[src/rtl/prm_edge_mask_engine.sv]
// prm_edge_mask_engine
//   Programmable edge-collision checker. A loadable table of product terms
//   (enable, care mask, value, edge channel) is scanned TERM_PAR terms per
//   cycle against a latched query vector; every matching term sets its edge
//   bit in the result mask.
//
//   state | meaning
//   ------+--------------------------------------------------------------
//   IDLE  | table writable, waiting for a query
//   SCAN  | evaluating term group ptr..ptr+TERM_PAR-1, accumulating hits
//   DONE  | result presented on out_*, held until out_ready
//
// Ports
//   clk, rst            clock, asynchronous active-high reset
//   cfg_we/cfg_ready    term write strobe / table writable (IDLE only)
//   cfg_addr            term index
//   cfg_en/care/val     term enable, care mask, required values
//   cfg_edge            edge channel of the term (>= N_EDGE is dropped)
//   in_valid/in_ready   query handshake, in_vec query vector
//   out_valid/out_ready result handshake
//   out_mask, out_any   per-edge blocked mask and its OR
//   busy                engine not in IDLE
//   hit_cnt             matching-term count (only with PRM_EDGE_MASK_HITCNT_EN)
//
// Optional feature macro: PRM_EDGE_MASK_HITCNT_EN
// N_TERM must be a multiple of TERM_PAR.
module prm_edge_mask_engine #(
  parameter int IN_W     = 15,
  parameter int N_EDGE   = 8,
  parameter int N_TERM   = 64,
  parameter int TERM_PAR = 4,
  parameter int AW       = $clog2(N_TERM),
  parameter int EW       = (N_EDGE > 1) ? $clog2(N_EDGE) : 1
) (
  input  logic              clk,
  input  logic              rst,
  input  logic              cfg_we,
  output logic              cfg_ready,
  input  logic [AW-1:0]     cfg_addr,
  input  logic              cfg_en,
  input  logic [IN_W-1:0]   cfg_care,
  input  logic [IN_W-1:0]   cfg_val,
  input  logic [EW-1:0]     cfg_edge,
  input  logic              in_valid,
  output logic              in_ready,
  input  logic [IN_W-1:0]   in_vec,
  output logic              out_valid,
  input  logic              out_ready,
  output logic [N_EDGE-1:0] out_mask,
  output logic              out_any,
  output logic              busy
`ifdef PRM_EDGE_MASK_HITCNT_EN
  ,
  output logic [AW:0]       hit_cnt
`endif
);

  localparam logic [AW-1:0] LAST_PTR = AW'(N_TERM - TERM_PAR);
  localparam logic [AW-1:0] PTR_STEP = AW'(TERM_PAR);

  typedef enum logic [1:0] {
    ST_IDLE = 2'd0,
    ST_SCAN = 2'd1,
    ST_DONE = 2'd2
  } state_t;

  state_t              state_q, state_d;
  logic [AW-1:0]       ptr_q, ptr_d;
  logic [IN_W-1:0]     vec_q, vec_d;
  logic [N_EDGE-1:0]   acc_q, acc_d;
  logic [N_EDGE-1:0]   out_mask_q, out_mask_d;
  logic                out_any_q, out_any_d;
  logic [N_TERM-1:0]   en_q, en_d;

  // Term payload: only meaningful where the enable bit is set, so no reset.
  logic [IN_W-1:0]     care_q [N_TERM];
  logic [IN_W-1:0]     val_q  [N_TERM];
  logic [EW-1:0]       edge_q [N_TERM];

  logic                wr_ok;
  logic [AW-1:0]       term_idx [TERM_PAR];
  logic [TERM_PAR-1:0] hit_vec;
  logic [N_EDGE-1:0]   grp_mask;
  logic [N_EDGE-1:0]   acc_next;

  // ---------------------------------------------------------------------
  // Table write: only while IDLE, and only for addressable terms and edge
  // channels that exist. A write in the accept cycle lands before the
  // first scan cycle reads the table.
  // ---------------------------------------------------------------------
  assign wr_ok = cfg_we && (state_q == ST_IDLE)
                 && ((EW+1)'(cfg_edge) < (EW+1)'(N_EDGE))
                 && ((AW+1)'(cfg_addr) < (AW+1)'(N_TERM));

  always_comb begin
    en_d = en_q;
    if (wr_ok) begin
      en_d[cfg_addr] = cfg_en;
    end
  end

  always_ff @(posedge clk) begin
    if (wr_ok) begin
      care_q[cfg_addr] <= cfg_care;
      val_q[cfg_addr]  <= cfg_val;
      edge_q[cfg_addr] <= cfg_edge;
    end
  end

  // ---------------------------------------------------------------------
  // Group evaluation for the current pointer
  // ---------------------------------------------------------------------
  always_comb begin
    for (int i = 0; i < TERM_PAR; i++) begin
      term_idx[i] = ptr_q + AW'(i);
    end
  end

  always_comb begin
    hit_vec  = '0;
    grp_mask = '0;
    for (int i = 0; i < TERM_PAR; i++) begin
      hit_vec[i] = en_q[term_idx[i]]
                   && (((vec_q ^ val_q[term_idx[i]]) & care_q[term_idx[i]]) == '0);
      if (hit_vec[i]) begin
        grp_mask = grp_mask | (N_EDGE'(1) << edge_q[term_idx[i]]);
      end
    end
  end

  assign acc_next = acc_q | grp_mask;

`ifdef PRM_EDGE_MASK_HITCNT_EN
  logic [AW:0]   hit_q, hit_d;
  logic [AW:0]   grp_cnt;
  logic [AW+1:0] hit_sum;

  always_comb begin
    grp_cnt = '0;
    for (int i = 0; i < TERM_PAR; i++) begin
      if (hit_vec[i]) begin
        grp_cnt = grp_cnt + (AW+1)'(1);
      end
    end
  end

  assign hit_sum = (AW+2)'(hit_q) + (AW+2)'(grp_cnt);

  always_comb begin
    hit_d = hit_q;
    if ((state_q == ST_IDLE) && in_valid) begin
      hit_d = '0;
    end else if (state_q == ST_SCAN) begin
      hit_d = (hit_sum > (AW+2)'(N_TERM)) ? (AW+1)'(N_TERM) : hit_sum[AW:0];
    end
  end

  always_ff @(posedge clk or posedge rst) begin
    if (rst) begin
      hit_q <= '0;
    end else begin
      hit_q <= hit_d;
    end
  end

  assign hit_cnt = hit_q;
`endif

  // ---------------------------------------------------------------------
  // FSM next state
  // ---------------------------------------------------------------------
  always_comb begin
    state_d    = state_q;
    ptr_d      = ptr_q;
    vec_d      = vec_q;
    acc_d      = acc_q;
    out_mask_d = out_mask_q;
    out_any_d  = out_any_q;
    case (state_q)
      ST_IDLE: begin
        if (in_valid) begin
          vec_d   = in_vec;
          acc_d   = '0;
          ptr_d   = '0;
          state_d = ST_SCAN;
        end
      end
      ST_SCAN: begin
        acc_d = acc_next;
        ptr_d = ptr_q + PTR_STEP;
        if (ptr_q == LAST_PTR) begin
          // Result registers load only on DONE entry, so they stay stable
          // across the DONE hold and the following IDLE/SCAN.
          out_mask_d = acc_next;
          out_any_d  = |acc_next;
          state_d    = ST_DONE;
        end
      end
      ST_DONE: begin
        if (out_ready) begin
          state_d = ST_IDLE;
        end
      end
      default: begin
        state_d = ST_IDLE;
      end
    endcase
  end

  always_ff @(posedge clk or posedge rst) begin
    if (rst) begin
      state_q    <= ST_IDLE;
      ptr_q      <= '0;
      vec_q      <= '0;
      acc_q      <= '0;
      out_mask_q <= '0;
      out_any_q  <= 1'b0;
      en_q       <= '0;
    end else begin
      state_q    <= state_d;
      ptr_q      <= ptr_d;
      vec_q      <= vec_d;
      acc_q      <= acc_d;
      out_mask_q <= out_mask_d;
      out_any_q  <= out_any_d;
      en_q       <= en_d;
    end
  end

  assign cfg_ready = (state_q == ST_IDLE);
  assign in_ready  = (state_q == ST_IDLE);
  assign busy      = (state_q != ST_IDLE);
  assign out_valid = (state_q == ST_DONE);
  assign out_mask  = out_mask_q;
  assign out_any   = out_any_q;

endmodule

[config.mk]
export PLATFORM = asap7
export DESIGN_NAME = prm_edge_mask_engine
export DESIGN_NICKNAME = d
export VERILOG_FILES = /design/src/rtl/prm_edge_mask_engine.sv
export SDC_FILE = /design/constraint.sdc
export NUM_CORES = 2
export LEC_CHECK = 0
export BUFFER_PORTS_ARGS = -buffer_cell BUFx4_ASAP7_75t_R
export CAP_MARGIN = 20
export CORE_MARGIN = 2.5
export CORE_UTILIZATION = 51
export CORNER = WC
export CTS_BUF_LIST = BUFx8_ASAP7_75t_R BUFx16f_ASAP7_75t_R
export CTS_CLUSTER_SIZE = 40
export DETAILED_ROUTE_END_ITERATION = 7
export MAX_ROUTING_LAYER = M5
export PLACE_DENSITY = 0.7
export SLEW_MARGIN = 20
export SYNTH_ARGS = -nofsm -noshare
export SYNTH_HDL_FRONTEND = slang
export SYNTH_SLANG_ARGS = --single-unit
[constraint.sdc]
# times in ps, capacitances in fF
create_clock -name clk -period 1080 [get_ports clk]
set_clock_uncertainty 15 [all_clocks]
set_input_delay 162 -clock clk [delete_from_list [all_inputs] [get_ports clk]]
set_output_delay 162 -clock clk [all_outputs]
set_load 10 [all_outputs]
# --- After elaboration in Yosys (flattened, before gate mapping) ---
# Memories as Yosys holds them, arrays and structs flattened.
# Index checks and enable logic that the tools add are counted.
classes:
  mux: 25
  n_addsub: 4
  magnitude_cmp: 6
  bitwise_logic: 12
  reduce_logical: 18
  eq_ne: 6
  shifts: 4
ops:
  columns: ["cell", "count"]
  rows:
  - ["$bwmux W64", 1]
  - ["$and A15 B15 Y15", 4]
  - ["$logic_not A15 Y1", 4]
  - ["$xor A15 B15 Y15", 4]
  - ["$mux W8", 5]
  - ["$lt A6 B7 Y1 const B", 5]
  - ["$or A8 B8 Y8", 4]
  - ["$shl A1 B3 Y8 const A", 4]
  - ["$bmux W1 S6", 4]
  - ["$pmux W8 S2", 1]
  - ["$add A6 B2 Y6 const B", 2]
  - ["$pmux W6 S2", 1]
  - ["$reduce_or A8 Y1", 1]
  - ["$mux W1", 7]
  - ["$add A6 B1 Y6 const B", 1]
  - ["$add A6 B3 Y6 const B", 1]
  - ["$demux W1 S6", 1]
  - ["$eq A6 B6 Y1 const B", 1]
  - ["$ge A6 B1 Y1 const B", 1]
  - ["$logic_and A1 B1 Y1", 6]
  - ["$mux W2", 3]
  - ["$mux W6", 1]
  - ["$pmux W2 S3", 1]
  - ["$reduce_and A2 Y1", 3]
  - ["7 further kinds", 9]
totals:
  inputBits: 60
  ram_bits: 2112
  regBits: 104
  memories: 3
  out_inout_bits: 13
  wordCells: 85
mem_list:
  columns: ["memory", "depth", "word_bits", "read_ports", "rd_ports_with_merged_regs", "wr", "line_no", "text"]
  rows:
  - ["care_q", 64, 15, 4, 0, 1, "76", "logic [IN_W-1:0] care_q [N_TERM];"]
  - ["val_q", 64, 15, 4, 0, 1, "77", "logic [IN_W-1:0] val_q [N_TERM];"]
  - ["edge_q", 64, 3, 4, 0, 1, "78", "logic [EW-1:0] edge_q [N_TERM];"]

# --- Logic depth before layout (Yosys ltp) ---
# An unclocked memory read counts as a cell.
logic_depth:
  word_depth: 14
  mapped_depth: 18
  depth_no_buf: 12

# --- Worst setup path before layout ---
# OpenSTA, ideal clock, no wires.
synth_timing:
  path_type: "reg-to-reg"
  from: "reg ptr_q[2]"
  to: "reg out_any_q (netlist: out_any)"
  arrival_ps: 777.1
  setup_slack_ps: 253.3
  path_stages_with_launch: 17
  setup_time_ps: 34.6
  n_path_buf: 4
  cell_sequence: "DFFASRHQNx1 -> BUFx12f -> BUFx12f -> BUFx12f -> BUFx3 -> AND2x2 -> AO21x1 -> AO22x1 -> OR3x1 -> NAND2x1 -> XNOR2x2 -> AO221x1 -> OR4x1 -> OA33x2 -> NAND3x1 -> OR2x2 -> OA31x2"
synth_via:
  elab_chain_len: 14
  elab_cells_between_ends: 45
  classes_between: "add/sub (3); eq/ne (1); shift (4); mux (12); bitwise (12); reduce/logical (10); memory (3)"
synth_lines:
  columns: ["item", "line_no", "text"]
  rows:
  - ["start: declaration", "68", "logic [AW-1:0] ptr_q, ptr_d;"]
  - ["start signal: assignment", "221", "ptr_q <= ptr_d;"]
  - ["branches (longest 14 deep; another with $mem_v2 Z64 W15)", null, null]
  - ["end signal: assignment", "225", "out_any_q <= out_any_d;"]
  - ["end: declaration", "72", "logic out_any_q, out_any_d;"]
# Parallel ways; which one is timed is not known. The select of a mux whose other input is x is not followed.
# A chain may end at the register's enable or synchronous reset.

# --- Worst setup path after layout ---
# Ends and elaborated chain as after synthesis.

==> metrics.cfg <==
[logic_synthesis]
ys_seq_area_share_pct = 43.07
synth_compound_area_share_pct = 24.29
synthArstFlopShare_pct = 4.607
synth_flop_cell = DFFHQNx1
yosys_warnings = 1
yosys.area_share.simple_pct = 22.62
syn_avg_cell_area_um2 = 0.1248
synthDominantCellAreaShare_pct = 40.52
synth-seq-cells = 2214
synth_cell_type_count = 44
synth_xor_area_share_pct = 0.7310
syn_area_mm2 = 0.001520
synthMostInstantiatedCell = AO21x1
synthTopCellsByArea = DFFHQNx1, AO21x1, NOR2x1, OA211x2, NAND2x1
synth_top_cell_by_area = DFFHQNx1
synth_common_cells = AO21x1, DFFHQNx1, NOR2x1
synth_comb_area_leader = compound AO/OA/AOI/OAI gates
synthAdderAreaFrac_pct = 0
synth_cells = 12180

[global_route]
grt_pass1_wl_mm = 56.98
grt_usage_pct = 16.75
grt_max_degree = 82
grt_pass1_vias = 92390
grt-ovfl-total = 0

[finish]
layout-drive-gt1-share_pct = 19.51
syn_to_final_growth_pct = 1.920
diodes = 0
final_util_pct = 52.33
layout.nets = 11720

[place]
place_ws_ps = 39.24
portBuffers = 72
hpwl_mm = 24.39
globalplace.congestion = 0.6758

[routing]
dr.pass1.iters = 6
wl_m3_mm = 19.44
routedLengthm2_mm = 14.11
topRoutingLayerUsed = M5
vias = 107400
routed_wl_mm = 39.85
wl_m4_mm = 5.291
wl_per_cell_um = 3.221
vias_per_cell = 8.682
drtAntennaViolNets = 0
drc = 0
drt_iter0_drc = 2822

[timing]
timing.slew.headroom_pct = 18.56
tightest_slew_ps = 260.6
setup-tns-final_ps = 0
setup_ws_ps = 48.60
layout_min_cycle_time_ps = 1031
holdWs_ps = 26.87
hold_violations = 0
finalSetupViolations = 0
period_share_pct = 95.50
fmax_mhz = 969.6
slew_violations = 0
grt_setup_unrepaired = no

[setup_path]
worst_path_largest_cell_delay_ps = 101
worstPathArrival_ps = 1141
path_class = flip-flop to flip-flop
cp_slowest_cell = DFFASRHQNx1
crit_path_max_fanout = 35
worstPathRequired_ps = 1190
end_kind = flip-flop
start_kind = flip-flop
path_cells = BUFx6f, BUFx6f, BUFx3, NAND2x1, OA211x2, OR3x1, AND3x1, OA211x2, OR5x1, OA31x2, AOI211x1, BUFx2, AND3x1, AO221x1, OR3x1, OA31x2

[pwr]
irDropWorstVdd_mv = 2.351
p_leak_uw = 18.72
power_uw = 7052
powerDensity_mw_per_mm2 = 4553

[die]
coreArea_mm2 = 0.002960
die_w_um = 59.59
num_io_pins = 73
die_height_um = 59.59
floorplan.initialDensity_pct = 51.34
rows = 201
dieArea_mm2 = 0.003551

[status]
status = complete, no violations

[flow_run]
cap_violations = 0

[clocking]
cts_tree = done
clock-root-buffer = BUFx16f
clock_path_buffers = 4
cts.sinks = 2214
cts_buffers = 125
clkLatencyLatePin_ps = 165
htree_levels = 3
clk_pin_slew_ps = 24

[worst_hold_path]
hold_class = input pin to flip-flop

-- final timing paths --
| kind | start | end | slack [ps] | cells past startpoint |
|---|---|---|---|---|
| worst min-delay path | in_vec[10] | vec_q[10] | 27 | 2 |
| min in group asynchronous | rst | en_q[0] | 45 | 3 |
| worst min register to register | acc_q[0] | acc_q[0] | 70 | 1 |
| worst max register to register | ptr_q[2] | out_any | 49 | 16 |
| max in group asynchronous | rst | en_q[31] | 790 | 4 |
| worst max-delay path | ptr_q[2] | out_any | 49 | 16 |
-- per-stage QoR --
stage          cells  cell area (um2)
6_report       12370             1549
5_1_grt        12370             1549
4_1_cts        12350             1543
3_5_place_dp   12120             1489
3_3_place_gp   12100             1487
2_1_floorplan  12280             1524
-- layout make-up --
cell class	instances	area (um2)
fill	14450	1411
timing repair buffer	448	47.12
tie	102	4.461
multi-input combinational	7706	724.1
inverter	1067	47.04
clock inverter	67	5.118
sequential	2214	654.5
tap	605	17.64
clock buffer	163	48.93
-- state kept, by name, indices dropped and copies added (netlist names) --
name and count:
vec_q 15, edge_q 192, state_q 2, care_q 960
ptr_q 4, out_any 1, acc_q 8, en_q 64
out_mask 8, val_q 960
-- what timing repair did --
| action | 4_1_cts | 5_1_grt |
|---|---|---|
| setup buffers | 0 | 3 |
| endpoints found under the setup margin | 0 | 1 |
| gates resized for setup | 0 | 0 |
| hold endpoints to repair | 1 | 0 |
| hold buffers | 1 | 0 |
-- critical path, delay by kind of cell (launching register included) --
kind	cells	cell delay (ps)
DFF	1	101
and+or+nand+nor	6	290
buffers and inverters	4	255
AOI/OAI and AO/OA	6	302
-- kinds of logic (layout without fill, tap and decap cells) --
logic type | count (synthesis) | in the layout
buf+inv | 2257 | 1745
other cells | 1 | 102
simple gates | 3902 | 3902
flops | 2214 | 2214
compound gates | 3735 | 3735
xor+xnor | 69 | 69
-- layout by cell type (no fill, tap or decap), types with 42 or more instances in the layout --
| master | instances |
|---|---|
| OA211x2 | 950 |
| AO21x1 | 2341 |
| AND2x2 | 305 |
| OR3x1 | 266 |
| OAI21x1 | 61 |
| NAND2x1 | 1106 |
| TIEHIx1 | 102 |
| BUFx16f | 148 |
| OA21x2 | 209 |
| NOR2x1 | 1518 |
| XNOR2x2 | 65 |
| INVx1 | 1070 |
| BUFx4 | 72 |
| BUFx2 | 138 |
| DFFHQNx1 | 2112 |
| BUFx3 | 82 |
| DFFASRHQNx1 | 102 |
| OR4x1 | 63 |
| OR2x2 | 42 |
| BUFx6f | 55 |
| BUFx5 | 73 |
| AND3x1 | 571 |
| AOI21x1 | 50 |
-- power breakdown --
| group | internal (uW) | total (uW) | switching (uW) | leakage (uW) |
|---|---|---|---|---|
| logic | 1430 | 2930 | 1490 | 10.8 |
| registers | 2440 | 2660 | 213 | 6.78 |
| clock network | 770 | 1460 | 691 | 1.14 |
| total | 4640 | 7050 | 2390 | 18.7 |
-- metal layers --
| layer | GRT usage [%] | vias to the layer above |
|---|---|---|
| M1 | - | 39170 |
| M2 | 30.20 | 59830 |
| M3 | 26.97 | 7847 |
| M4 | 3.095 | 578 |
| M5 | 2.078 | 0 |
| M6 | - | 0 |
| M7 | - | - |
(Power assumes the default switching activity.)
